Note: the PDK is modified. The flow below ran on ASAP7 with modified .lib files, in which the cells' delays, pin capacitances and power were randomly rescaled. The results are therefore not those of the original ASAP7. The other PDK files (.lef, .gds, wire RC) are unchanged.

==> config.mk <==
export PLATFORM = asap7
export DESIGN_NAME = fifo_hex_uart_tx_flat
export DESIGN_NICKNAME = d
export VERILOG_FILES = /design/src/rtl/fifo_uart_pkg.sv /design/src/rtl/fifo_hex_uart_tx_if.sv /design/src/rtl/fifo_hex_uart_tx_uart_tx_8n1.sv /design/src/rtl/fifo_hex_uart_tx.sv /design/src/flat_wrapper.sv
export SDC_FILE = /design/constraint.sdc
export NUM_CORES = 1
export LEC_CHECK = 0
export BUFFER_PORTS_ARGS = -buffer_cell BUFx2_ASAP7_75t_R
export CAP_MARGIN = 20
export CORE_MARGIN = 1
export CORE_UTILIZATION = 52
export CORNER = WC
export CTS_CLUSTER_SIZE = 10
export DETAILED_ROUTE_END_ITERATION = 7
export PLACE_DENSITY_LB_ADDON = 0.1
export SLEW_MARGIN = 20
export SYNTH_ARGS = -nofsm -noshare
export SYNTH_HDL_FRONTEND = slang
export SYNTH_HIERARCHICAL = 1
export SYNTH_MINIMUM_KEEP_SIZE = 0
export SYNTH_SLANG_ARGS = --single-unit
export WC_NLDM_LIB_FILES = /design/modified/asap7sc7p5t_AO_RVT_SS_nldm_211120.lib /design/modified/asap7sc7p5t_INVBUF_RVT_SS_nldm_220122.lib /design/modified/asap7sc7p5t_OA_RVT_SS_nldm_211120.lib /design/modified/asap7sc7p5t_SIMPLE_RVT_SS_nldm_211120.lib /design/modified/asap7sc7p5t_SEQ_RVT_SS_nldm_220123.lib
==> constraint.sdc <==
# times in ps, capacitances in fF
create_clock -name clk -period 500 [get_ports clk]
set_input_delay 75 -clock clk [delete_from_list [all_inputs] [get_ports clk]]
set_output_delay 75 -clock clk [all_outputs]
set_load 0.5 [all_outputs]
==> src/rtl/fifo_uart_pkg.sv <==
// Shared types, ASCII constants and helpers for the FIFO-to-UART hex dumper.
// Contents:
//   tx_state_e      - FSM state encoding used by the popper and the serialiser
//   char_sel_e      - which character the popper hands over (hex digit, CR or LF)
//   ASCII_*         - ASCII constants for digits, letters and line endings
//   nibble_to_ascii - 4-bit value to its upper-case ASCII hex character
//   line_end_char   - CR or LF byte
package fifo_uart_pkg;

  typedef enum logic [2:0] {
    StIdle,
    StPop,
    StLatch,
    StStart,
    StData,
    StStop
  } tx_state_e;

  typedef enum logic [1:0] {
    SelHex,
    SelCr,
    SelLf
  } char_sel_e;

  localparam logic [7:0] ASCII_0     = 8'h30;
  localparam logic [7:0] ASCII_A_OFS = 8'h37;  // 'A' - 10
  localparam logic [7:0] ASCII_CR    = 8'h0D;
  localparam logic [7:0] ASCII_LF    = 8'h0A;

  function automatic logic [7:0] nibble_to_ascii(input logic [3:0] nib);
    return ((nib < 4'd10) ? ASCII_0 : ASCII_A_OFS) + {4'b0000, nib};
  endfunction

  function automatic logic [7:0] line_end_char(input logic is_lf);
    return is_lf ? ASCII_LF : ASCII_CR;
  endfunction

endpackage

==> src/rtl/fifo_hex_uart_tx_if.sv <==
// FIFO read-port bundle between a FIFO and its reader.
// Signals:
//   fifo_rd_en   - single-cycle pop request from the reader
//   fifo_rd_data - 4-bit entry, valid the cycle after fifo_rd_en
//   fifo_empty   - registered empty flag from the FIFO
// Modports: master = reader side, slave = FIFO side.
interface fifo_hex_uart_tx_if;

  logic       fifo_rd_en;
  logic [3:0] fifo_rd_data;
  logic       fifo_empty;

  modport master (
    output fifo_rd_en,
    input  fifo_rd_data,
    input  fifo_empty
  );

  modport slave (
    input  fifo_rd_en,
    output fifo_rd_data,
    output fifo_empty
  );

endinterface

==> src/rtl/fifo_hex_uart_tx_uart_tx_8n1.sv <==
// 8N1 UART serialiser. A start strobe in idle loads the byte; the frame is one
// low start bit, eight data bits LSB first and one high stop bit, each
// CLKS_PER_BIT cycles long.
// Ports:
//   clk, rst - clock, asynchronous active-low reset
//   start    - load strobe, honoured only when idle
//   data     - byte to send
//   tx       - registered serial output, idle high
//   busy     - high from the first start-bit cycle to the last stop-bit cycle
//   done     - single-cycle pulse on the last stop-bit cycle
module uart_tx_8n1
  import fifo_uart_pkg::*;
#(
  parameter int unsigned CLKS_PER_BIT = 868
) (
  input  logic       clk,
  input  logic       rst,
  input  logic       start,
  input  logic [7:0] data,
  output logic       tx,
  output logic       busy,
  output logic       done
);

  localparam int unsigned CntW = $clog2(CLKS_PER_BIT);
  localparam logic [CntW-1:0] CntLast = CntW'(CLKS_PER_BIT - 1);

  tx_state_e       state_q, state_d;
  logic [CntW-1:0] cnt_q, cnt_d;
  logic [2:0]      bit_q, bit_d;
  logic [7:0]      shift_q, shift_d;
  logic            tx_q, busy_q, done_q;
  logic            bit_last;

  assign bit_last = (cnt_q == CntLast);

  always_comb begin
    state_d = state_q;
    cnt_d   = cnt_q + 1'b1;
    bit_d   = bit_q;
    shift_d = shift_q;
    case (state_q)
      StIdle: begin
        cnt_d = '0;
        if (start) begin
          shift_d = data;
          bit_d   = '0;
          state_d = StStart;
        end
      end
      StStart: begin
        if (bit_last) begin
          cnt_d   = '0;
          state_d = StData;
        end
      end
      StData: begin
        if (bit_last) begin
          cnt_d   = '0;
          shift_d = {1'b0, shift_q[7:1]};
          if (bit_q == 3'd7) begin
            state_d = StStop;
          end else begin
            bit_d = bit_q + 3'd1;
          end
        end
      end
      StStop: begin
        if (bit_last) begin
          cnt_d   = '0;
          state_d = StIdle;
        end
      end
      default: begin
        cnt_d   = '0;
        state_d = StIdle;
      end
    endcase
  end

  // Outputs are registered from the next state so tx never glitches.
  always_ff @(posedge clk or negedge rst) begin
    if (!rst) begin
      state_q <= StIdle;
      cnt_q   <= '0;
      bit_q   <= '0;
      shift_q <= '0;
      tx_q    <= 1'b1;
      busy_q  <= 1'b0;
      done_q  <= 1'b0;
    end else begin
      state_q <= state_d;
      cnt_q   <= cnt_d;
      bit_q   <= bit_d;
      shift_q <= shift_d;
      tx_q    <= (state_d == StStart) ? 1'b0 : (state_d == StData) ? shift_d[0] : 1'b1;
      busy_q  <= (state_d != StIdle);
      done_q  <= (state_d == StStop) && (cnt_d == CntLast);
    end
  end

  assign tx   = tx_q;
  assign busy = busy_q;
  assign done = done_q;

endmodule

==> src/rtl/fifo_hex_uart_tx.sv <==
// Drains a 4-bit FIFO one entry at a time and sends each entry as an ASCII hex
// character in an 8N1 UART frame.
// Optional feature macro: HEX_TX_CRLF_EN - after every LINE_LEN hex characters
// a CR and LF pair is sent without popping the FIFO.
// Ports:
//   clk, rst  - clock, asynchronous active-low reset
//   enable    - level; gates only the idle-to-pop decision
//   fifo      - FIFO read port (master side: fifo_rd_en out, data/empty in)
//   tx        - UART serial out, idle high
//   busy      - high from the pop cycle to the end of the stop bit
//   char_done - single-cycle pulse on the last stop-bit cycle of each character
module fifo_hex_uart_tx
  import fifo_uart_pkg::*;
#(
  parameter int unsigned CLK_HZ   = 100000000,
  parameter int unsigned BAUD     = 115200,
  parameter int unsigned LINE_LEN = 16
) (
  input  logic                      clk,
  input  logic                      rst,
  input  logic                      enable,
  fifo_hex_uart_tx_if.master        fifo,
  output logic                      tx,
  output logic                      busy,
  output logic                      char_done
);

  localparam int unsigned CLKS_PER_BIT = CLK_HZ / BAUD;

  if (CLKS_PER_BIT < 2 || LINE_LEN < 1) begin : g_bad_cfg
    $error("fifo_hex_uart_tx: need CLK_HZ/BAUD >= 2 and LINE_LEN >= 1");
  end

  tx_state_e  state_q, state_d;
  logic       rd_en_q, pre_busy_q;
  logic       ser_start, ser_busy, ser_done;
  logic [7:0] ser_data;

`ifdef HEX_TX_CRLF_EN
  localparam int unsigned LcW = (LINE_LEN > 1) ? $clog2(LINE_LEN) : 1;
  localparam logic [LcW-1:0] LcLast = LcW'(LINE_LEN - 1);

  char_sel_e      sel_q, sel_d;
  logic [LcW-1:0] line_cnt_q, line_cnt_d;

  // CR/LF passes through LATCH like a popped entry, but rd_data is ignored.
  assign ser_data = (sel_q == SelHex) ? nibble_to_ascii(fifo.fifo_rd_data)
                                      : line_end_char(sel_q == SelLf);
`else
  assign ser_data = nibble_to_ascii(fifo.fifo_rd_data);
`endif

  always_comb begin
    state_d = state_q;
`ifdef HEX_TX_CRLF_EN
    sel_d      = sel_q;
    line_cnt_d = line_cnt_q;
`endif
    case (state_q)
      StIdle:  if (enable && !fifo.fifo_empty) state_d = StPop;
      StPop:   state_d = StLatch;
      StLatch: state_d = StStart;
      // StStart here means the frame is in flight inside the serialiser.
      StStart: begin
        if (ser_done) begin
`ifdef HEX_TX_CRLF_EN
          case (sel_q)
            SelHex: begin
              if (line_cnt_q == LcLast) begin
                line_cnt_d = '0;
                sel_d      = SelCr;
                state_d    = StLatch;
              end else begin
                line_cnt_d = line_cnt_q + 1'b1;
                state_d    = StIdle;
              end
            end
            SelCr: begin
              sel_d   = SelLf;
              state_d = StLatch;
            end
            default: begin
              sel_d   = SelHex;
              state_d = StIdle;
            end
          endcase
`else
          state_d = StIdle;
`endif
        end
      end
      default: state_d = StIdle;
    endcase
  end

  always_ff @(posedge clk or negedge rst) begin
    if (!rst) begin
      state_q    <= StIdle;
      rd_en_q    <= 1'b0;
      pre_busy_q <= 1'b0;
`ifdef HEX_TX_CRLF_EN
      sel_q      <= SelHex;
      line_cnt_q <= '0;
`endif
    end else begin
      state_q    <= state_d;
      rd_en_q    <= (state_d == StPop);
      pre_busy_q <= (state_d == StPop) || (state_d == StLatch);
`ifdef HEX_TX_CRLF_EN
      sel_q      <= sel_d;
      line_cnt_q <= line_cnt_d;
`endif
    end
  end

  assign ser_start = (state_q == StLatch);

  uart_tx_8n1 #(
    .CLKS_PER_BIT(CLKS_PER_BIT)
  ) u_uart (
    .clk  (clk),
    .rst  (rst),
    .start(ser_start),
    .data (ser_data),
    .tx   (tx),
    .busy (ser_busy),
    .done (ser_done)
  );

  assign fifo.fifo_rd_en = rd_en_q;
  // pre_busy covers POP/LATCH, the serialiser covers START..STOP; they abut.
  assign busy      = pre_busy_q | ser_busy;
  assign char_done = ser_done;

endmodule

==> src/flat_wrapper.sv <==
// flat-port wrapper written by rule: the top's interface ports become plain ports
module fifo_hex_uart_tx_flat import fifo_uart_pkg::*;
#(
  parameter int unsigned CLK_HZ   = 100000000,
  parameter int unsigned BAUD     = 115200,
  parameter int unsigned LINE_LEN = 16
)
  (clk, rst, enable, tx, busy, char_done, fifo_fifo_rd_en, fifo_fifo_rd_data, fifo_fifo_empty);
  fifo_hex_uart_tx_if fifo_i ();
  input  logic clk;
  input  logic rst;
  input  logic enable;
  output logic tx;
  output logic busy;
  output logic char_done;
  output wire logic [$bits(fifo_i.fifo_rd_en)-1:0] fifo_fifo_rd_en;
  input wire logic [$bits(fifo_i.fifo_rd_data)-1:0] fifo_fifo_rd_data;
  input wire logic [$bits(fifo_i.fifo_empty)-1:0] fifo_fifo_empty;
  assign fifo_fifo_rd_en = fifo_i.fifo_rd_en;
  assign fifo_i.fifo_rd_data = fifo_fifo_rd_data;
  assign fifo_i.fifo_empty = fifo_fifo_empty;
  fifo_hex_uart_tx #(.CLK_HZ(CLK_HZ), .BAUD(BAUD), .LINE_LEN(LINE_LEN)) u_core (.clk(clk), .rst(rst), .enable(enable), .fifo(fifo_i), .tx(tx), .busy(busy), .char_done(char_done));
endmodule
==> asap7_excerpts/config.mk <==
# From asap7/config.mk (excerpt)
# A value set with ?= is a default, which the design's own settings replace.
export DONT_USE_CELLS          = *x1p*_ASAP7* *xp*_ASAP7*
export DONT_USE_CELLS          += SDF* ICG*
export MIN_ROUTING_LAYER       ?= M2
export MIN_CLK_ROUTING_LAYER   ?= M4
export MAX_ROUTING_LAYER       ?= M7
==> asap7_excerpts/tech.lef <==
# From asap7/lef/asap7_tech_1x_201209.lef (excerpt)
LAYER M1
  TYPE ROUTING ;
  DIRECTION VERTICAL ;
  PITCH 0.036 ;
  WIDTH 0.018 ;
END M1
LAYER M2
  TYPE ROUTING ;
  DIRECTION HORIZONTAL ;
  WIDTH 0.018 ;
  PITCH 0.045 0.036 ;
END M2
LAYER M3
  TYPE ROUTING ;
  DIRECTION VERTICAL ;
  PITCH 0.036 ;
  WIDTH 0.018 ;
END M3
LAYER M4
  TYPE ROUTING ;
  DIRECTION HORIZONTAL ;
  PITCH 0.048 ;
  WIDTH 0.024 ;
END M4
LAYER M5
  TYPE ROUTING ;
  DIRECTION VERTICAL ;
  PITCH 0.048 ;
  WIDTH 0.024 ;
END M5
LAYER M6
  TYPE ROUTING ;
  DIRECTION HORIZONTAL ;
  PITCH 0.064 ;
  WIDTH 0.032 ;
END M6
LAYER M7
  TYPE ROUTING ;
  DIRECTION VERTICAL ;
  PITCH 0.064 ;
  WIDTH 0.032 ;
  TYPE ROUTING ;
  DIRECTION VERTICAL ;
END M7
# From asap7/lef/asap7sc7p5t_28_R_1x_220121a.lef (excerpt)
SITE asap7sc7p5t
  CLASS CORE ;
  SIZE 0.054 BY 0.270 ;
END asap7sc7p5t
==> asap7_excerpts/setRC.tcl <==
# From asap7/setRC.tcl (excerpt)
# kohm/um and fF/um, for estimates until the routed wires are extracted.
set_layer_rc -layer M2 -resistance 4.62311E-02 -capacitance 1.84542E-01
set_layer_rc -layer M3 -resistance 3.63251E-02 -capacitance 1.53955E-01
set_layer_rc -layer M4 -resistance 2.03083E-02 -capacitance 1.89434E-01
set_layer_rc -layer M5 -resistance 1.93005E-02 -capacitance 1.71593E-01
set_layer_rc -layer M6 -resistance 1.18619E-02 -capacitance 1.76146E-01
set_layer_rc -layer M7 -resistance 1.25311E-02 -capacitance 1.47030E-01
set_wire_rc -signal -resistance 3.23151E-02 -capacitance 1.73323E-01
set_wire_rc -clock -resistance 5.13971E-02 -capacitance 1.44549E-01
==> asap7_excerpts/modified/cells.lib <==
/* Modified .lib (not the original ASAP7 values) */
/* An excerpt, not the whole library; the values are the modified ones that the flow read. It holds,
   for a selection of cell families, the type with the most total area after synthesis of run 1.
   Some cells of the worst setup path after layout of run 1 are included. Some of that path's arcs
   have their delay table, with only the index points near the path's slews and loads. Of an arc's
   conditions, only those that set its delay on the path are kept. The other tables are samples, cut
   to their first index points. Units and nominal conditions, the same in each file, are given once.
   Everything else is left out. */
/* /design/modified/asap7sc7p5t_AO_RVT_SS_nldm_211120.lib (modified) */
library (asap7sc7p5t_AO_RVT_SS_nldm_211120) {
  delay_model : table_lookup;
  capacitive_load_unit (1,ff);
  leakage_power_unit : "1pW";
  time_unit : "1ps";
  voltage_unit : "1V";
  nom_voltage : 0.63;
  lu_table_template (delay_template_7x7_x1) {
    variable_1 : input_net_transition;
    variable_2 : total_output_net_capacitance;
  }
  cell (AO21x1_ASAP7_75t_R) {
    area : 0.08748;
    leakage_power () {
      value : 989.253;
    }
    pin (Y) {
      direction : output;
      function : "(A1 * A2) + (B)";
      timing () {
        related_pin : "B";
        timing_sense : positive_unate;
        timing_type : combinational;
        when : "(!A1 * A2)";
        cell_rise (delay_template_7x7_x1) {
          index_1 ("10, 20, 40, 80");
          index_2 ("0.72, 1.44, 2.88");
          values ( \
            "22.3409, 27.4656, 37.2705", \
            "26.0037, 31.1239, 40.9647", \
            "31.9039, 37.0967, 46.9487", \
            "40.1618, 45.4282, 55.3276" \
          );
        }
      }
    }
    pin (A1) {
      direction : input;
      capacitance : 0.746034;
    }
    pin (A2) {
      direction : input;
      capacitance : 0.765965;
    }
    pin (B) {
      direction : input;
      capacitance : 0.767254;
    }
  }
}
/* /design/modified/asap7sc7p5t_INVBUF_RVT_SS_nldm_220122.lib (modified) */
library (asap7sc7p5t_INVBUF_RVT_SS_nldm_211120) {
  lu_table_template (delay_template_7x7_x1) {
    variable_1 : input_net_transition;
    variable_2 : total_output_net_capacitance;
  }
  power_lut_template (power_template_7x7_x1) {
    variable_1 : input_transition_time;
    variable_2 : total_output_net_capacitance;
  }
  cell (BUFx12f_ASAP7_75t_R) {
    area : 0.26244;
    leakage_power () {
      value : 4639.31;
    }
    pin (Y) {
      direction : output;
      function : "A";
    }
    pin (A) {
      direction : input;
      capacitance : 3.13314;
    }
  }
  cell (BUFx2_ASAP7_75t_R) {
    area : 0.0729;
    pin (Y) {
      direction : output;
      function : "A";
      timing () {
        related_pin : "A";
        timing_sense : positive_unate;
        timing_type : combinational;
        cell_rise (delay_template_7x7_x1) {
          index_1 ("80, 160");
          index_2 ("2.88, 5.76");
          values ( \
            "43.9627, 52.1991", \
            "56.0337, 64.3328" \
          );
        }
      }
    }
    pin (A) {
      direction : input;
      capacitance : 0.72936;
    }
  }
  cell (INVx1_ASAP7_75t_R) {
    area : 0.04374;
    leakage_power () {
      value : 516.225;
    }
    pin (Y) {
      direction : output;
      function : "!A";
      timing () {
        related_pin : "A";
        timing_sense : negative_unate;
        timing_type : combinational;
        cell_rise (delay_template_7x7_x1) {
          index_1 ("40, 80");
          index_2 ("0.72, 1.44, 2.88");
          values ( \
            "11.6973, 15.5592, 21.4054", \
            "15.5033, 20.8809, 28.9559" \
          );
        }
      }
      internal_power () {
        related_pin : "A";
        rise_power (power_template_7x7_x1) {
          index_1 ("5, 10");
          index_2 ("0.72, 1.44");
          values ( \
            "0.130395, 0.132408", \
            "0.126667, 0.129536" \
          );
        }
      }
    }
    pin (A) {
      direction : input;
      capacitance : 0.792909;
    }
  }
}
/* /design/modified/asap7sc7p5t_OA_RVT_SS_nldm_211120.lib (modified) */
library (asap7sc7p5t_OA_RVT_SS_nldm_211120) {
  lu_table_template (delay_template_7x7_x1) {
    variable_1 : input_net_transition;
    variable_2 : total_output_net_capacitance;
  }
  cell (OA21x2_ASAP7_75t_R) {
    area : 0.10206;
    leakage_power () {
      value : 898.445;
    }
    pin (Y) {
      direction : output;
      function : "(A1 * B) + (A2 * B)";
      timing () {
        related_pin : "A1";
        timing_sense : positive_unate;
        timing_type : combinational;
        cell_rise (delay_template_7x7_x1) {
          index_1 ("5, 10, 20");
          index_2 ("1.44, 2.88");
          values ( \
            "19.9302, 23.7597", \
            "20.9407, 24.7755", \
            "23.2193, 27.0357" \
          );
        }
      }
    }
    pin (A1) {
      direction : input;
      capacitance : 0.682297;
    }
    pin (A2) {
      direction : input;
      capacitance : 0.722089;
    }
    pin (B) {
      direction : input;
      capacitance : 0.707039;
    }
  }
}
/* /design/modified/asap7sc7p5t_SIMPLE_RVT_SS_nldm_211120.lib (modified) */
library (asap7sc7p5t_SIMPLE_RVT_SS_nldm_211120) {
  lu_table_template (delay_template_7x7_x1) {
    variable_1 : input_net_transition;
    variable_2 : total_output_net_capacitance;
  }
  power_lut_template (power_template_7x7_x1) {
    variable_1 : input_transition_time;
    variable_2 : total_output_net_capacitance;
  }
  cell (AND2x2_ASAP7_75t_R) {
    area : 0.08748;
    leakage_power () {
      value : 971.138;
    }
    pin (Y) {
      direction : output;
      function : "(A * B)";
      timing () {
        related_pin : "B";
        timing_sense : positive_unate;
        timing_type : combinational;
        cell_rise (delay_template_7x7_x1) {
          index_1 ("20, 40");
          index_2 ("1.44, 2.88, 5.76");
          values ( \
            "30.2334, 35.4466, 44.6605", \
            "36.0221, 41.2141, 50.4077" \
          );
        }
      }
    }
    pin (A) {
      direction : input;
      capacitance : 0.510145;
    }
    pin (B) {
      direction : input;
      capacitance : 0.559042;
    }
  }
  cell (NAND2x1_ASAP7_75t_R) {
    area : 0.08748;
    leakage_power () {
      value : 662.935;
    }
    pin (Y) {
      direction : output;
      function : "(!A) + (!B)";
      timing () {
        related_pin : "A";
        timing_sense : negative_unate;
        timing_type : combinational;
        cell_rise (delay_template_7x7_x1) {
          index_1 ("5, 10");
          index_2 ("0.72, 1.44, 2.88");
          values ( \
            "9.81253, 12.9239, 19.0157", \
            "10.8904, 14.0285, 20.1455" \
          );
        }
      }
      internal_power () {
        related_pin : "B";
        rise_power (power_template_7x7_x1) {
          index_1 ("5, 10, 20");
          index_2 ("0.72, 1.44");
          values ( \
            "0.140899, 0.145306", \
            "0.135112, 0.14063", \
            "0.130619, 0.133595" \
          );
        }
      }
    }
    pin (A) {
      direction : input;
      capacitance : 1.24861;
    }
    pin (B) {
      direction : input;
      capacitance : 1.248;
    }
  }
  cell (NOR2x1_ASAP7_75t_R) {
    area : 0.08748;
    leakage_power () {
      value : 473.385;
    }
    pin (Y) {
      direction : output;
      function : "(!A * !B)";
      timing () {
        related_pin : "A";
        timing_sense : negative_unate;
        timing_type : combinational;
        cell_rise (delay_template_7x7_x1) {
          index_1 ("5, 10, 20");
          index_2 ("0.72, 1.44, 2.88");
          values ( \
            "13.3869, 17.851, 26.6818", \
            "14.9537, 19.4509, 28.318", \
            "17.6661, 22.1969, 31.1179" \
          );
        }
      }
    }
    pin (A) {
      direction : input;
      capacitance : 1.13765;
    }
    pin (B) {
      direction : input;
      capacitance : 1.15634;
    }
  }
  cell (OR3x1_ASAP7_75t_R) {
    area : 0.08748;
    leakage_power () {
      value : 841.218;
    }
    pin (Y) {
      direction : output;
      function : "(A) + (B) + (C)";
      timing () {
        related_pin : "A";
        timing_sense : positive_unate;
        timing_type : combinational;
        cell_rise (delay_template_7x7_x1) {
          index_1 ("5, 10");
          index_2 ("0.72, 1.44");
          values ( \
            "11.1655, 13.9941", \
            "12.1777, 15.0202" \
          );
        }
      }
    }
    pin (A) {
      direction : input;
      capacitance : 0.593113;
    }
    pin (B) {
      direction : input;
      capacitance : 0.551775;
    }
    pin (C) {
      direction : input;
      capacitance : 0.552338;
    }
  }
  cell (TIEHIx1_ASAP7_75t_R) {
    area : 0.04374;
    leakage_power () {
      value : 0.631971;
    }
    pin (H) {
      direction : output;
      function : "1";
    }
  }
  cell (XNOR2x2_ASAP7_75t_R) {
    area : 0.16038;
    leakage_power () {
      value : 2230.37;
    }
    pin (Y) {
      direction : output;
      function : "(A * B) + (!A * !B)";
      timing () {
        related_pin : "A";
        timing_sense : positive_unate;
        timing_type : combinational;
        when : "B";
        cell_rise (delay_template_7x7_x1) {
          index_1 ("5, 10, 20");
          index_2 ("1.44, 2.88, 5.76");
          values ( \
            "23.2026, 27.4847, 34.8834", \
            "24.1656, 28.4491, 35.8485", \
            "26.0634, 30.3391, 37.7408" \
          );
        }
      }
    }
    pin (A) {
      direction : input;
      capacitance : 1.10969;
    }
    pin (B) {
      direction : input;
      capacitance : 1.05631;
    }
  }
}
/* /design/modified/asap7sc7p5t_SEQ_RVT_SS_nldm_220123.lib (modified) */
library (asap7sc7p5t_SEQ_RVT_SS_nldm_220123) {
  lu_table_template (delay_template_7x7) {
    variable_1 : input_net_transition;
    variable_2 : total_output_net_capacitance;
  }
  power_lut_template (passive_power_template_7x1) {
    variable_1 : input_transition_time;
  }
  cell (DFFASRHQNx1_ASAP7_75t_R) {
    area : 0.37908;
    leakage_power () {
      value : 2162.37;
    }
    pin (QN) {
      direction : output;
      function : "IQN";
      timing () {
        related_pin : "CLK";
        timing_sense : non_unate;
        timing_type : rising_edge;
        cell_fall (delay_template_7x7) {
          index_1 ("40, 80");
          index_2 ("1.44, 2.88, 5.76");
          values ( \
            "74.5578, 84.9333, 99.9209", \
            "82.6258, 93.002, 108.005" \
          );
        }
      }
    }
    pin (CLK) {
      direction : input;
      capacitance : 0.611915;
      internal_power () {
        when : "(!D * !RESETN * !SETN * !QN)";
        rise_power (passive_power_template_7x1) {
          index_1 ("5, 10, 20");
          values ( \
            "0.178305, 0.176985, 0.174893" \
          );
        }
      }
    }
    pin (D) {
      direction : input;
      capacitance : 0.744214;
    }
    pin (RESETN) {
      direction : input;
      capacitance : 0.992675;
    }
    pin (SETN) {
      direction : input;
      capacitance : 1.44724;
    }
    ff (IQN,IQNN) {
      clear : "!SETN";
      clocked_on : "CLK";
      next_state : "!D";
      preset : "!RESETN";
    }
  }
}
The following results are with the modified .lib, not the original.
# Word level (Yosys, flattened, before mapping)
# Index checks and enable logic that the tools add are counted.
# W data, S select, Z words.
dict set report totals {
  elab_cells 65
  out_inout_bits 4
  inputBits 8
  ff_bits 32
}
dict set report classes {
  n_eq_ne 17
  n_reduce_logical 11
  magnitude_cmp 1
  n_bitwise 1
  addsub 3
  n_mux 21
}
# cell count
set op_table {}
lappend op_table {{$mux W3} 11}
lappend op_table {{$pmux W3 S4} 2}
lappend op_table {{$eq A10 B10 Y1 const B} 2}
lappend op_table {{$mux W10} 2}
lappend op_table {{$mux W8} 2}
lappend op_table {{$pmux W8 S2} 1}
lappend op_table {{$eq A3 B2 Y1 const B} 5}
lappend op_table {{$eq A3 B3 Y1 const B} 5}
lappend op_table {{$add A10 B1 Y10 const B} 1}
lappend op_table {{$add A8 B4 Y8} 1}
lappend op_table {{$eq A3 B1 Y1 const B} 2}
lappend op_table {{$logic_not A3 Y1} 2}
lappend op_table {{$pmux W3 S2} 1}
lappend op_table {{$lt A4 B4 Y1 const B} 1}
lappend op_table {{$ne A2 B2 Y1 const B} 2}
lappend op_table {{$reduce_and A4 Y1} 1}
lappend op_table {{$add A3 B1 Y3 const B} 1}
lappend op_table {{$reduce_and A3 Y1} 1}
lappend op_table {{$reduce_bool A3 Y1} 1}
lappend op_table {{$reduce_or A3 Y1} 1}
lappend op_table {{$logic_and A1 B1 Y1} 2}
lappend op_table {{$mux W1} 2}
lappend op_table {{$ne A2 B1 Y1 const B} 1}
lappend op_table {{$reduce_bool A2 Y1} 1}
lappend op_table {{other kinds (3)} 3}

# Logic depth before layout (Yosys ltp)
# Gate-level depths: netlist of run 1.
dict set report depth {
  depth_word 7
  mapped_depth 8
  depth_no_buf 7
}

# Hierarchy
# The synthesis of run 1 kept the hierarchy.
# module cells_each seq_area_each_um2 instances area_per_inst_um2
set modules_own_cells {}
lappend modules_own_cells {uart_tx_8n1 141 10.235 1 21.112}
lappend modules_own_cells {fifo_hex_uart_tx 32 1.516 1 3.732}

# Least setup slack after synthesis of run 1
# Ideal clock, no wire load.
dict set report synth_timing {
  path_type {flip-flop to flip-flop}
  startpoint {register u_core.u_uart.cnt_q[1]}
  endpoint {register u_core.u_uart.done_q (netlist: u_core/u_uart/done)}
  path_buffers 2
  synth_period_minus_slack_ps 341.6
  t_required_ps 473.8
  t_arrival_ps 315.4
  setup_slack_ps 158.4
  stages_incl_launch_ff 8
  setup_ps 26.2
  path_cell_list {DFFASRHQNx1 > OR3x1 > BUFx3 > OR3x1 > OA211x2 > BUFx2 > NOR2x1 > AND5x2}
}
dict set report synth_between {
  elab_chain_len 5
  elab_cells_between_ends 11
  cone_classes {1 x add/sub; 3 x eq/ne; 6 x mux; 1 x reduce/logical}
}
# item line_no
set synth_lines {}
lappend synth_lines {{from (decl)} fifo_hex_uart_tx_uart_tx_8n1.sv:29} ;# logic [CntW-1:0] cnt_q, cnt_d;
lappend synth_lines {{from (signal assigned)} fifo_hex_uart_tx_uart_tx_8n1.sv:93} ;# cnt_q <= cnt_d;
lappend synth_lines {{$add A10 B1 Y10 or $eq A10 B10 Y1 (tied branches)} {fifo_hex_uart_tx_uart_tx_8n1.sv:39, fifo_hex_uart_tx_uart_tx_8n1.sv:35}}
lappend synth_lines {{$mux W10 (*)} {fifo_hex_uart_tx_uart_tx_8n1.sv:52, fifo_hex_uart_tx_uart_tx_8n1.sv:58, fifo_hex_uart_tx_uart_tx_8n1.sv:69}}
lappend synth_lines {{$mux W10 (*)} n/a}
lappend synth_lines {{named net u_core.u_uart.cnt_d[7]} fifo_hex_uart_tx_uart_tx_8n1.sv:29}
lappend synth_lines {{$eq A10 B10 Y1 (*)} fifo_hex_uart_tx_uart_tx_8n1.sv:98} ;# done_q <= (state_d == StStop) && (cnt_d == CntLast);
lappend synth_lines {{$logic_and A1 B1 Y1 (*)} fifo_hex_uart_tx_uart_tx_8n1.sv:98}
lappend synth_lines {{to (signal assigned)} fifo_hex_uart_tx_uart_tx_8n1.sv:98}
lappend synth_lines {{to (decl)} fifo_hex_uart_tx_uart_tx_8n1.sv:32} ;# logic tx_q, busy_q, done_q;
# The timed path passes the listed nets; every way through them passes the cells marked *.
# A chain may end at the register's enable or synchronous reset.

# Final worst setup path of run 1
dict set report layout_timing {
  startpoint {register u_core.state_q[1]}
  endpoint {register u_core.u_uart.shift_q[4]}
}
dict set report layout_between {
  elab_chain_len 3
}
# item line_no
set layout_lines {}
lappend layout_lines {{from (decl)} fifo_hex_uart_tx.sv:34} ;# tx_state_e state_q, state_d;
lappend layout_lines {{from (signal assigned)} fifo_hex_uart_tx.sv:98} ;# state_q <= StIdle;
lappend layout_lines {{from (signal assigned)} fifo_hex_uart_tx.sv:106} ;# state_q <= state_d;
lappend layout_lines {{$eq A3 B2 Y1} fifo_hex_uart_tx.sv:116} ;# assign ser_start = (state_q == StLatch);
lappend layout_lines {{named net u_core.ser_start} fifo_hex_uart_tx.sv:36} ;# logic ser_start, ser_busy, ser_done;
lappend layout_lines {{$ne A2 B1 Y1 (no line)} n/a}
lappend layout_lines {{$reduce_and A3 Y1 (no line)} n/a}
lappend layout_lines {{to (signal assigned)} fifo_hex_uart_tx_uart_tx_8n1.sv:95} ;# shift_q <= shift_d;
lappend layout_lines {{to (decl)} fifo_hex_uart_tx_uart_tx_8n1.sv:31} ;# logic [7:0] shift_q, shift_d;
# The timed path passes the listed nets, and every way through them passes these cells.

# Cells and area after synthesis of run 1, for the excerpt's cell types
# cell count area_um2
set synth_cells_by_type {}
lappend synth_cells_by_type {DFFASRHQNx1 31 11.751}
lappend synth_cells_by_type {NAND2x1 13 1.137}
lappend synth_cells_by_type {INVx1 25 1.094}
lappend synth_cells_by_type {OA21x2 9 0.919}
lappend synth_cells_by_type {NOR2x1 9 0.787}
lappend synth_cells_by_type {OR3x1 9 0.787}
lappend synth_cells_by_type {AO21x1 8 0.700}
lappend synth_cells_by_type {AND2x2 7 0.612}
lappend synth_cells_by_type {XNOR2x2 3 0.481}
lappend synth_cells_by_type {BUFx12f 1 0.262}
lappend synth_cells_by_type {BUFx2 3 0.219}
lappend synth_cells_by_type {TIEHIx1 2 0.087}
lappend synth_cells_by_type {{other types (21)} 53 6.007}
lappend synth_cells_by_type {{all cells} 173 24.844}

# Slew, load and delay along the final worst setup path of run 1
# Loads are pin plus wire capacitance. Wire resistance can move a delay away from a plain table lookup.
dict set report layout_launch {
  path_type {flip-flop to flip-flop}
  launch_clk_at_ps 69.3
}
# cell pins edge_in_out input_wire_delay_ps input_transition_ps fanout load_fF arc_delay_ps out_arrival_ps
set layout_arcs {}
lappend layout_arcs {DFFASRHQNx1 {CLK to QN} {rise to fall} 0.0 45.6 5 4.47 94.0 163.4}
lappend layout_arcs {INVx1 {A to Y} {fall to rise} 0.5 57.6 2 1.33 17.2 181.0}
lappend layout_arcs {AND2x2 {B to Y} {rise to rise} 0.1 20.2 2 1.55 30.7 211.8}
lappend layout_arcs {AND4x1 {C to Y} {rise to rise} 0.1 18.7 7 7.98 88.6 300.6}
lappend layout_arcs {BUFx2 {A to Y} {rise to rise} 1.3 118.1 7 4.75 54.9 356.8}
lappend layout_arcs {AO32x1 {B2 to Y} {rise to rise} 0.3 36.2 1 0.88 43.5 400.6}
lappend layout_arcs {AO21x1 {B to Y} {rise to rise} 0.1 25.2 1 1.12 30.3 431.0}
dict set report layout_path_end {
  t_arrival_ps 431.1
  t_required_ps 547.8
  setup_slack_ps 116.7
}

The following results are with the modified .lib, not the original.
==> qor.log, run 1 <==
[yosys] count of yosys warnings during synthesis 34
[clock_network] buffer count from post-CTS setup fixing 0
[worst_setup_path] Worst R2R Setup Slack 117 ps
[placement] worst slack, placed 121.4 ps
[yosys] number of library cell types mapped by synthesis 33
[timing] worst slew margin relative to its limit 27.79%
[worst_setup_path] Top delay family on crit path simple AND/OR/NAND/NOR gates
[worst_setup_path] critical path class reg -> reg
[timing] peak clock frequency supported by timing 2609 MHz
[clock_network] clock buffers created by TritonCTS 5
[die] die outline area 79.42 sq um
[yosys] register area share after synthesis 47.30%
[drt] violation count after the first detailed-routing iteration 24
[timing] Worst Setup Slack, final 116.7 ps
[global_routing] global-route total usage across every layer 6.885%
[clock_network] number of gates resized after CTS 0
[global_routing] via count of the first global-routing pass 1577
[drt] detailed-route wire length per cell 1.511 um
[layout] ratio of cells with drive above 1 in the final layout 26.39%
[power] sequential share of power 40.1%
[drt] routed wire length 402 um
[worst_setup_path] Max stage delay on crit path 94 ps
[power] leakage power 146.9 nW
[worst_setup_path] Worst Path Arrival 431 ps
[layout] count of antenna diodes in the layout 0
[clock_network] number of sinks handled by clock tree synthesis 31
[clock_network] latest clock arrival within the worst-skew pair 70 ps
[power] power per cell area 3583 nW/um^2
[layout] commonest non-fill, non-tap cells in the layout 31 x DFFASRHQNx1_ASAP7_75t_R, 31 x TIEHIx1_ASAP7_75t_R, 25 x INVx1_ASAP7_75t_R
[global_routing] global-route wire length before repair 691 um
[yosys] Post-Synthesis Cells 173
[min_path] Hold Path Sink u_core/fifo.fifo_rd_en$_DFF_PN0_
[power] switching power 0.03791 mW
[layout] final net count 223
[worst_setup_path] capture instance of the worst register-to-register path u_core/u_uart/shift_q[4]$_DFFE_PN0P_
[drt] vias per std cell 6.323
[worst_setup_path] worst reg2reg path depth 6
[power] switching power share of the total 37.20%
[job] # Max-Cap Violations 0
[timing] Worst Max-Slew Pin Slew 231.1 ps
[timing] number of setup violations in the final report 0
[drt] number of vias after detailed routing 1682
[yosys] average cell area after synthesis 0.1436 sq um
[die] number of placed I/O pins 12
[timing] period utilisation layout 76.66%
[power] clock network power share 43.7%
[layout] final cell utilization of the core 61.45%
[clock_network] clock tree from TritonCTS built
[layout] Area growth syn-to-layout 14.50%
[worst_setup_path] reg-to-reg startpoint u_core/state_q[1]$_DFF_PN0_
[drt] first-pass iteration count of the detailed router 3
[die] vertical die dimension 8.912 um
[timing] minimum period implied by the final worst setup slack 383.3 ps
[status] run status finished clean
[worst_setup_path] master of the slowest instance on the critical path DFFASRHQNx1_ASAP7_75t_R
[timing] unrepaired setup endpoints after global routing false
[worst_setup_path] Critical path buffers and inverters 2
[clock_network] root cell of the clock tree BUFx2_ASAP7_75t_R
[drt] total DRC errors in the routed layout 0
[worst_setup_path] maximum fanout count along the critical path 7
[worst_setup_path] crit path cell chain INVx1 -> AND2x2 -> AND4x1 -> BUFx2 -> AO32x1 -> AO21x1
[timing] Setup Skew 7.744 ps
[worst_setup_path] crit path capture type flop
[clock_network] clock slew at the register clock pins of the worst setup and hold paths 46 ps
[min_path] path class of the lowest-slack min-delay path in -> reg
[drt] Final ANT Viol Nets 0
[die] floorplan row count 25
[timing] Final Max Tran Viols 0
[power] share of total power in combinational logic 16.2%
[worst_setup_path] Critical Path RT 548 ps
[placement] Port-buffer cells 11
[min_path] hold_sp enable
[clock_network] maximum count of clock buffers along a single path 2
[die] starting utilization of the core area 53.67%
[clock_network] cts hold-fix bufs 0
[power] worst supply voltage drop on vdd 0.9833 mV
[die] Core Footprint 46.29 sq um
[min_path] Worst Hold Depth 2
[yosys] number of storage elements in the synthesis netlist 31
[clock_network] CTS H-tree depth 2
[placement] gpl congestion 0.5231
[global_routing] pin count of the biggest net entering global routing 32
[yosys] Post-Syn Area 24.84 sq um
[timing] setup_tns 0 ps
[placement] dpl hpwl 294.5 um
[die] die extent in x 8.912 um
[power] Internal Dissipation 0.06386 mW
[worst_setup_path] crit path launch type flop
[global_routing] overflow left after global routing 0
[timing] final hold violation count 0
-- through the flow --
step | hold WS, ps | instances | total power, mW | area, sq um
CTS | 27.20 | 266 | 0.1026 | 28.45
detailed placement | 69.58 | 258 | 0.05813 | 27.73
global placement | 68.41 | 258 | 0.05798 | 27.73
global route | 23.33 | 266 | 0.1058 | 28.45
finish | 29.16 | 266 | 0.1019 | 28.45
floorplan | 43.73 | 202 | 0.05428 | 26.11
-- cells in the mapped netlist (all sizes together) --
cell / count / area (sq um)
DFFASRHQN: 31 / 11.75
INV: 27 / 1.210
NAND2: 13 / 1.137
AO21: 9 / 0.8019
NOR2: 9 / 0.7873
OA21: 9 / 0.9185
OR3: 9 / 0.7873
AND2: 7 / 0.6124
AND3: 6 / 0.5249
AND4: 6 / 0.6269
AO32: 6 / 0.6998
BUF: 6 / 0.7144
OAI21: 6 / 0.6998
OA211: 5 / 0.5832
OR2: 4 / 0.3499
OR4: 4 / 0.4374
AOI21: 3 / 0.3499
XNOR2: 3 / 0.4811
AOI211: 2 / 0.3499
TIEHI: 2 / 0.08748
AND5: 1 / 0.2916
AO221: 1 / 0.1604
NOR3: 1 / 0.1604
OR5: 1 / 0.1166
TIELO: 1 / 0.04374
XOR2: 1 / 0.1604
-- worst max-delay path by stage --
stage,from,endpoint,cells past startpoint
after CTS,u_core/state_q[1]$_DFF_PN0_,u_core/u_uart/shift_q[5]$_DFFE_PN0P_,6
after global placement,u_core/state_q[1]$_DFF_PN0_,u_core/u_uart/shift_q[5]$_DFFE_PN0P_,6
final,u_core/state_q[1]$_DFF_PN0_,u_core/u_uart/shift_q[4]$_DFFE_PN0P_,6
after global routing,u_core/state_q[1]$_DFF_PN0_,u_core/u_uart/shift_q[5]$_DFFE_PN0P_,6
after floorplan,u_core/u_uart/cnt_q[1]$_DFF_PN0_,u_core/u_uart/done$_DFF_PN0_,7
after detailed placement,u_core/state_q[1]$_DFF_PN0_,u_core/u_uart/shift_q[6]$_DFFE_PN0P_,6
-- layout make-up --
| cell class | instances | area [sq um] |
|---|---|---|
| clock buffer | 8 | 0.7144 |
| fill | 252 | 17.85 |
| inverter | 27 | 1.210 |
| multi-input combinational | 106 | 11.04 |
| sequential | 31 | 11.75 |
| tap | 50 | 1.458 |
| tie | 32 | 1.400 |
| timing repair buffer | 12 | 0.8748 |
-- cell families (layout without fill, tap and decap cells) --
group	Yosys count	count (layout)	synth area share, %
and+or+nand+nor	61	61	23.47
DFF	31	31	47.30
xor gates and xnor gates	4	4	2.582
buffers and inverters	33	47	7.746
other	3	32	0.5282
AOI/OAI and AO/OA	41	41	18.37
-- registers in the layout (all words and copies together) (netlist names) --
signal and cells:
u_core/u_uart/busy 1, u_core/state_q 2, u_core/u_uart/done 1, u_core/u_uart/shift_q 8
u_core/u_uart/cnt_q 10, u_core/u_uart/state_q 3, u_core/u_uart/bit_q 3, u_core/pre_busy_q 1
u_core/fifo.fifo_rd_en 1, u_core/u_uart/tx 1
-- power groups by stage --
stage	logic [mW]	registers, mW	clock network, mW
after floorplan	0.0127	0.0415	0
after global placement	0.0161	0.0418	0
after detailed placement	0.0163	0.0419	0
after CTS	0.0164	0.0408	0.0454
after global routing	0.0173	0.0411	0.0473
final	0.0165	0.0409	0.0446
-- routing by layer --
| layer | GRT usage (%) | routed length, um | up-vias |
|---|---|---|---|
| M1 | - | - | 638 |
| M2 | 15.02 | 150 | 941 |
| M3 | 14.04 | 210 | 88 |
| M4 | 2.361 | 30 | 15 |
| M5 | 2.088 | 11 | 0 |
| M6 | 0 | 0 | 0 |
| M7 | 0 | 0 | - |
Note: power is estimated with default switching activity, not from simulation.
==> inputs of run 2 (changes only) <==
==> constraint.sdc (replaced) <==
# times in ps, capacitances in fF
create_clock -name clk -period 390 [get_ports clk]
set_input_delay 58.5 -clock clk [delete_from_list [all_inputs] [get_ports clk]]
set_output_delay 58.5 -clock clk [all_outputs]
set_load 0.5 [all_outputs]
The following results are with the modified .lib, not the original.
==> qor.log, run 2 (synthesized netlist as in run 1, its figures left out) <==
[status] run status finished clean
[die] floorplan row count 25
[drt] vias per std cell 6.317
[die] vertical die dimension 8.912 um
[power] sequential share of power 39.0%
[timing] Setup Skew 6.936 ps
[power] clock network power share 45.1%
[layout] final net count 225
[worst_setup_path] Critical path buffers and inverters 2
[min_path] Hold Path Sink u_core/fifo.fifo_rd_en$_DFF_PN0_
[layout] Design Area, Final 28.69 sq um
[die] die extent in x 8.912 um
[layout] final cell utilization of the core 61.98%
[clock_network] clock tree from TritonCTS built
[job] # Max-Cap Violations 0
[drt] Final ANT Viol Nets 0
[power] final total power 0.1343 mW
[placement] dpl hpwl 321.3 um
[clock_network] CTS H-tree depth 2
[worst_setup_path] reg-to-reg startpoint u_core/state_q[1]$_DFF_PN0_
[layout] ratio of cells with drive above 1 in the final layout 27.06%
[worst_setup_path] Top delay family on crit path simple AND/OR/NAND/NOR gates
[min_path] hold_sp enable
[clock_network] number of sinks handled by clock tree synthesis 31
[timing] minimum period implied by the final worst setup slack 358.4 ps
[power] switching power 0.04856 mW
[layout] count of antenna diodes in the layout 0
[die] die outline area 79.42 sq um
[layout] commonest non-fill, non-tap cells in the layout 31 x DFFASRHQNx1_ASAP7_75t_R, 31 x TIEHIx1_ASAP7_75t_R, 25 x INVx1_ASAP7_75t_R
[drt] number of vias after detailed routing 1693
[timing] final hold violation count 0
[timing] unrepaired setup endpoints after global routing false
[die] Core Footprint 46.29 sq um
[worst_setup_path] crit path cell chain INVx1 -> AND2x2 -> AND4x1 -> BUFx3 -> AND2x2 -> AO221x2 -> OA211x2
[worst_setup_path] Worst Path Arrival 412 ps
[layout] sequential standard cell area 11.75 sq um
[timing] worst hold margin 12.22 ps
[clock_network] maximum count of clock buffers along a single path 2
[worst_setup_path] worst reg2reg path depth 7
[layout] Top reg by flops u_core/u_uart/cnt_q
[power] leakage power 149.5 nW
[timing] Worst Max-Slew Pin Slew 166.4 ps
[timing] worst slew margin relative to its limit 48.01%
[timing] Worst Setup Slack, final 31.60 ps
[layout] count of placed standard cells in the final layout, fillers left out 268
[worst_setup_path] Critical Path RT 444 ps
[power] switching power share of the total 36.14%
[drt] detailed-route wire length per cell 1.549 um
[timing] setup_tns 0 ps
[die] number of placed I/O pins 12
[min_path] path class of the lowest-slack min-delay path in -> reg
[clock_network] root cell of the clock tree BUFx2_ASAP7_75t_R
[die] starting utilization of the core area 53.67%
[layout] Area growth syn-to-layout 15.49%
[placement] gpl congestion 0.5333
[drt] routed wire length 415 um
[placement] worst slack, placed 36.55 ps
[clock_network] latest clock arrival within the worst-skew pair 69 ps
[timing] number of setup violations in the final report 0
[drt] M3 wirelength from detailed routing 221 um
[clock_network] buffer count from post-CTS setup fixing 0
[layout] # fillers 251
[worst_setup_path] Worst R2R Setup Slack 32 ps
[worst_setup_path] master of the slowest instance on the critical path DFFASRHQNx1_ASAP7_75t_R
[clock_network] number of gates resized after CTS 0
[global_routing] via count of the first global-routing pass 1619
[global_routing] overflow left after global routing 0
[placement] Inst Count DP 260
[worst_setup_path] maximum fanout count along the critical path 12
[worst_setup_path] capture instance of the worst register-to-register path u_core/u_uart/tx$_DFF_PN1_
[timing] period utilisation layout 91.90%
[placement] Port-buffer cells 11
[layout] largest registers u_core/u_uart/cnt_q: 10 flops, u_core/u_uart/shift_q: 8 flops
[clock_network] clock buffers created by TritonCTS 5
[global_routing] global-route wire length before repair 695 um
[layout] flip-flop count of the largest register, all copies and words added 10
[worst_setup_path] Max stage delay on crit path 94 ps
[layout] area occupied by multi-input gates 11.04 sq um
[drt] first-pass iteration count of the detailed router 2
[power] power per cell area 4682 nW/um^2
[global_routing] pin count of the biggest net entering global routing 22
[worst_setup_path] crit path capture type flop
[clock_network] cts hold-fix bufs 0
[global_routing] global-route total usage across every layer 6.923%
[power] share of total power in combinational logic 15.9%
[placement] placed instance area 27.91 sq um
[timing] Final Max Tran Viols 0
[power] Internal Dissipation 0.08564 mW
[drt] wl on M2 153 um
[clock_network] clock slew at the register clock pins of the worst setup and hold paths 47 ps
[worst_setup_path] crit path launch type flop
[drt] total DRC errors in the routed layout 0
[drt] violation count after the first detailed-routing iteration 28
[power] worst supply voltage drop on vdd 1.543 mV
[timing] peak clock frequency supported by timing 2790 MHz
[drt] M4 Routed Length 28 um
[worst_setup_path] critical path class reg -> reg
[worst_setup_path] launching instance or port of the critical path u_core/state_q[1]$_DFF_PN0_
[min_path] Worst Hold Depth 2
[worst_setup_path] dominant cell type by count on the critical path AND2x2_ASAP7_75t_R
## run 2: final cells by class
cell class                      instances  share of cell area, %
Inverter                               27                  4.217
Multi-Input combinational cell        106                  38.47
Tap cell                               50                  5.081
Sequential cell                        31                  40.96
Timing Repair Buffer                   14                  3.659
Tie cell                               32                  4.878
Clock buffer                            8                  2.744
## run 2: worst reg2reg max path: stages, from the launching register on
cell,delay (ps)
DFFASRHQNx1_ASAP7_75t_R,94
INVx1_ASAP7_75t_R,18
AND2x2_ASAP7_75t_R,31
AND4x1_ASAP7_75t_R,56
BUFx3_ASAP7_75t_R,46
AND2x2_ASAP7_75t_R,37
AO221x2_ASAP7_75t_R,34
OA211x2_ASAP7_75t_R,27
## run 2: power by group through the flow
stage | logic, mW | registers, mW | clock network (mW)
global route | 0.0226 | 0.0528 | 0.0637
CTS | 0.0214 | 0.0525 | 0.0613
finish | 0.0214 | 0.0524 | 0.0605
detailed placement | 0.0213 | 0.0538 | 0
floorplan | 0.0163 | 0.0532 | 0
global placement | 0.0211 | 0.0536 | 0
## run 2: how the worst max path moves through the flow
stage	slack, ps	cells after the start	endpoint
3_3_place_gp	42	7	u_core/u_uart/tx$_DFF_PN1_
5_1_grt	24	7	u_core/u_uart/tx$_DFF_PN1_
4_1_cts	33	7	u_core/u_uart/tx$_DFF_PN1_
3_5_place_dp	37	7	u_core/u_uart/tx$_DFF_PN1_
6_report	32	7	u_core/u_uart/tx$_DFF_PN1_
2_1_floorplan	48	7	u_core/u_uart/done$_DFF_PN0_
## run 2: metal layers
metal	GRT usage, %	part of all wire [%]	vias up
M6	0	0	0
M4	2.308	6.7	13
M1	-	-	642
M5	2.308	2.9	0
M7	0	0	-
M3	14.57	53	84
M2	14.45	37	954
==> inputs of run 3 (changes only) <==
--- a/config.mk
+++ b/config.mk
@@ -5,13 +5,13 @@
 export SDC_FILE = /design/constraint.sdc
 export NUM_CORES = 1
 export LEC_CHECK = 0
-export BUFFER_PORTS_ARGS = -buffer_cell BUFx2_ASAP7_75t_R
 export CAP_MARGIN = 20
 export CORE_MARGIN = 1
 export CORE_UTILIZATION = 52
 export CORNER = WC
 export CTS_CLUSTER_SIZE = 10
 export DETAILED_ROUTE_END_ITERATION = 7
+export DONT_BUFFER_PORTS = 1
 export PLACE_DENSITY_LB_ADDON = 0.1
 export SLEW_MARGIN = 20
 export SYNTH_ARGS = -nofsm -noshare
The following results are with the modified .lib, not the original.
==> qor.log, run 3 (synthesized netlist as in run 1, its figures left out) <==
[layout] final cell utilization of the core 61.29%
[clock_network] number of sinks handled by clock tree synthesis 31
[job] # Max-Cap Violations 0
[clock_network] CTS H-tree depth 2
[min_path] Hold Path Sink u_core/state_q[0]$_DFF_PN0_
[worst_setup_path] Worst R2R Setup Slack 27 ps
[power] power per cell area 4600 nW/um^2
[drt] routed wire length 399 um
[drt] M3 wirelength from detailed routing 212 um
[status] run status finished clean
[worst_setup_path] critical path class reg -> reg
[layout] largest registers u_core/u_uart/cnt_q: 10 flops, u_core/u_uart/shift_q: 8 flops
[drt] detailed-route wire length per cell 1.517 um
[worst_setup_path] dominant cell type by count on the critical path AND2x2_ASAP7_75t_R
[die] die extent in x 8.912 um
[timing] Worst Max-Slew Pin Slew 123.9 ps
[timing] period utilisation layout 93.15%
[clock_network] root cell of the clock tree BUFx2_ASAP7_75t_R
[drt] total DRC errors in the routed layout 0
[worst_setup_path] crit path cell chain AND2x2 -> AND4x1 -> BUFx2 -> AND2x2 -> AO221x2 -> OA211x2
[die] floorplan row count 25
[power] worst supply voltage drop on vdd 1.489 mV
[power] leakage power 147.1 nW
[worst_setup_path] reg-to-reg startpoint u_core/state_q[0]$_DFF_PN0_
[power] share of total power in combinational logic 15.9%
[power] switching power share of the total 37.04%
[clock_network] maximum count of clock buffers along a single path 2
[clock_network] clock slew at the register clock pins of the worst setup and hold paths 48 ps
[min_path] path class of the lowest-slack min-delay path in -> reg
[drt] violation count after the first detailed-routing iteration 24
[worst_setup_path] worst reg2reg path depth 6
[drt] wl on M2 140 um
[layout] Area growth syn-to-layout 14.20%
[timing] Setup Skew 8.101 ps
[layout] count of antenna diodes in the layout 0
[power] clock network power share 44.0%
[placement] dpl hpwl 290.3 um
[layout] commonest non-fill, non-tap cells in the layout 31 x DFFASRHQNx1_ASAP7_75t_R, 31 x TIEHIx1_ASAP7_75t_R, 25 x INVx1_ASAP7_75t_R
[worst_setup_path] crit path launch type flop
[drt] number of vias after detailed routing 1678
[power] sequential share of power 40.1%
[drt] Final ANT Viol Nets 0
[die] number of placed I/O pins 12
[die] starting utilization of the core area 53.67%
[clock_network] latest clock arrival within the worst-skew pair 70 ps
[placement] Inst Count DP 249
[layout] count of placed standard cells in the final layout, fillers left out 263
[timing] Final Max Tran Viols 0
[timing] setup_tns 0 ps
[layout] flip-flop count of the largest register, all copies and words added 10
[timing] minimum period implied by the final worst setup slack 363.3 ps
[power] switching power 0.04834 mW
[min_path] hold_sp enable
[worst_setup_path] master of the slowest instance on the critical path DFFASRHQNx1_ASAP7_75t_R
[clock_network] clock buffers created by TritonCTS 5
[min_path] Worst Hold Depth 2
[placement] gpl congestion 0.4992
[global_routing] pin count of the biggest net entering global routing 32
[worst_setup_path] Critical path buffers and inverters 1
[timing] final hold violation count 0
[drt] vias per std cell 6.380
[layout] Top reg by flops u_core/u_uart/cnt_q
[clock_network] clock tree from TritonCTS built
[clock_network] number of gates resized after CTS 0
[worst_setup_path] crit path capture type flop
[global_routing] global-route total usage across every layer 6.719%
[worst_setup_path] capture instance of the worst register-to-register path u_core/u_uart/tx$_DFF_PN1_
[power] Internal Dissipation 0.08204 mW
[timing] number of setup violations in the final report 0
[worst_setup_path] maximum fanout count along the critical path 12
[layout] final net count 220
[global_routing] via count of the first global-routing pass 1557
[global_routing] global-route wire length before repair 669 um
[die] Core Footprint 46.29 sq um
[placement] Port-buffer cells 0
[worst_setup_path] Top delay family on crit path simple AND/OR/NAND/NOR gates
[worst_setup_path] Critical Path RT 439 ps
[die] die outline area 79.42 sq um
[layout] ratio of cells with drive above 1 in the final layout 25.35%
[timing] worst slew margin relative to its limit 61.28%
[worst_setup_path] Worst Path Arrival 412 ps
[drt] M4 Routed Length 32 um
[die] vertical die dimension 8.912 um
[worst_setup_path] Max stage delay on crit path 88 ps
[timing] unrepaired setup endpoints after global routing false
[global_routing] overflow left after global routing 0
[timing] peak clock frequency supported by timing 2753 MHz
[drt] first-pass iteration count of the detailed router 3
run 3: cell types whose count changed in the layout (fill, tap and decap cells not counted):
cell	change
BUFx3_ASAP7_75t_R	-2
BUFx10_ASAP7_75t_R	+1
BUFx2_ASAP7_75t_R	-4
BUFx8_ASAP7_75t_R	-2
BUFx6f_ASAP7_75t_R	+2
run 3: layer usage:
metal  global-route usage, %  up-vias  part of all wire, %
M7                         0        -                    0
M6                         0        0                    0
M5                     2.308        0                  3.5
M4                     2.466       16                  8.0
M3                     14.37       81                   53
M2                     13.50      949                   35
M1                         -      632                    -
run 3: area by class of cell:
type / instances / area (sq um)
Fill cell: 260 / 17.92
Sequential cell: 31 / 11.75
Multi-Input combinational cell: 106 / 11.04
Tap cell: 50 / 1.458
Tie cell: 32 / 1.400
Inverter: 27 / 1.210
Timing Repair Buffer: 9 / 0.8019
Clock buffer: 8 / 0.7144
run 3: what timing repair did:
item	4_1_cts	5_1_grt
endpoints found under the hold margin	32	8
setup buffers	0	0
hold buffers	3	1
run 3: worst max-delay path by stage:
stage / startpoint / end / cells after the start
floorplan: u_core/u_uart/cnt_q[1]$_DFF_PN0_ / u_core/u_uart/done$_DFF_PN0_ / 7
global placement: u_core/state_q[0]$_DFF_PN0_ / u_core/u_uart/tx$_DFF_PN1_ / 6
detailed placement: u_core/state_q[0]$_DFF_PN0_ / u_core/u_uart/tx$_DFF_PN1_ / 6
CTS: u_core/state_q[0]$_DFF_PN0_ / u_core/u_uart/tx$_DFF_PN1_ / 6
global route: u_core/state_q[0]$_DFF_PN0_ / u_core/u_uart/tx$_DFF_PN1_ / 6
finish: u_core/state_q[0]$_DFF_PN0_ / u_core/u_uart/tx$_DFF_PN1_ / 6
run 3: worst reg2reg max path: stages (launching register included):
cell and delay (ps):
DFFASRHQNx1_ASAP7_75t_R 88, AND2x2_ASAP7_75t_R 38, AND4x1_ASAP7_75t_R 56, BUFx2_ASAP7_75t_R 57, AND2x2_ASAP7_75t_R 40, AO221x2_ASAP7_75t_R 35
OA211x2_ASAP7_75t_R 28
run 3: power by group through the flow:
stage,sequential (mW),combinational [mW],clock [mW]
2_1_floorplan,0.0532,0.0163,0
5_1_grt,0.0527,0.0217,0.0599
6_report,0.0524,0.0208,0.0574
3_5_place_dp,0.0538,0.0174,0
4_1_cts,0.0525,0.0197,0.0581
3_3_place_gp,0.0537,0.0172,0
run 3: per-stage QoR:
| step | setup WS, ps | hold slack [ps] | cell area (sq um) | total power, mW |
|---|---|---|---|---|
| 2_1_floorplan | 48.35 | 27.23 | 26.11 | 0.06955 |
| 3_3_place_gp | 43.24 | 33.29 | 27.08 | 0.07089 |
| 3_5_place_dp | 37.56 | 32.27 | 27.08 | 0.07125 |
| 4_1_cts | 28.35 | 3.194 | 28.01 | 0.1302 |
| 5_1_grt | 19.82 | 0.6414 | 28.37 | 0.1343 |
| 6_report | 26.70 | 5.241 | 28.37 | 0.1305 |
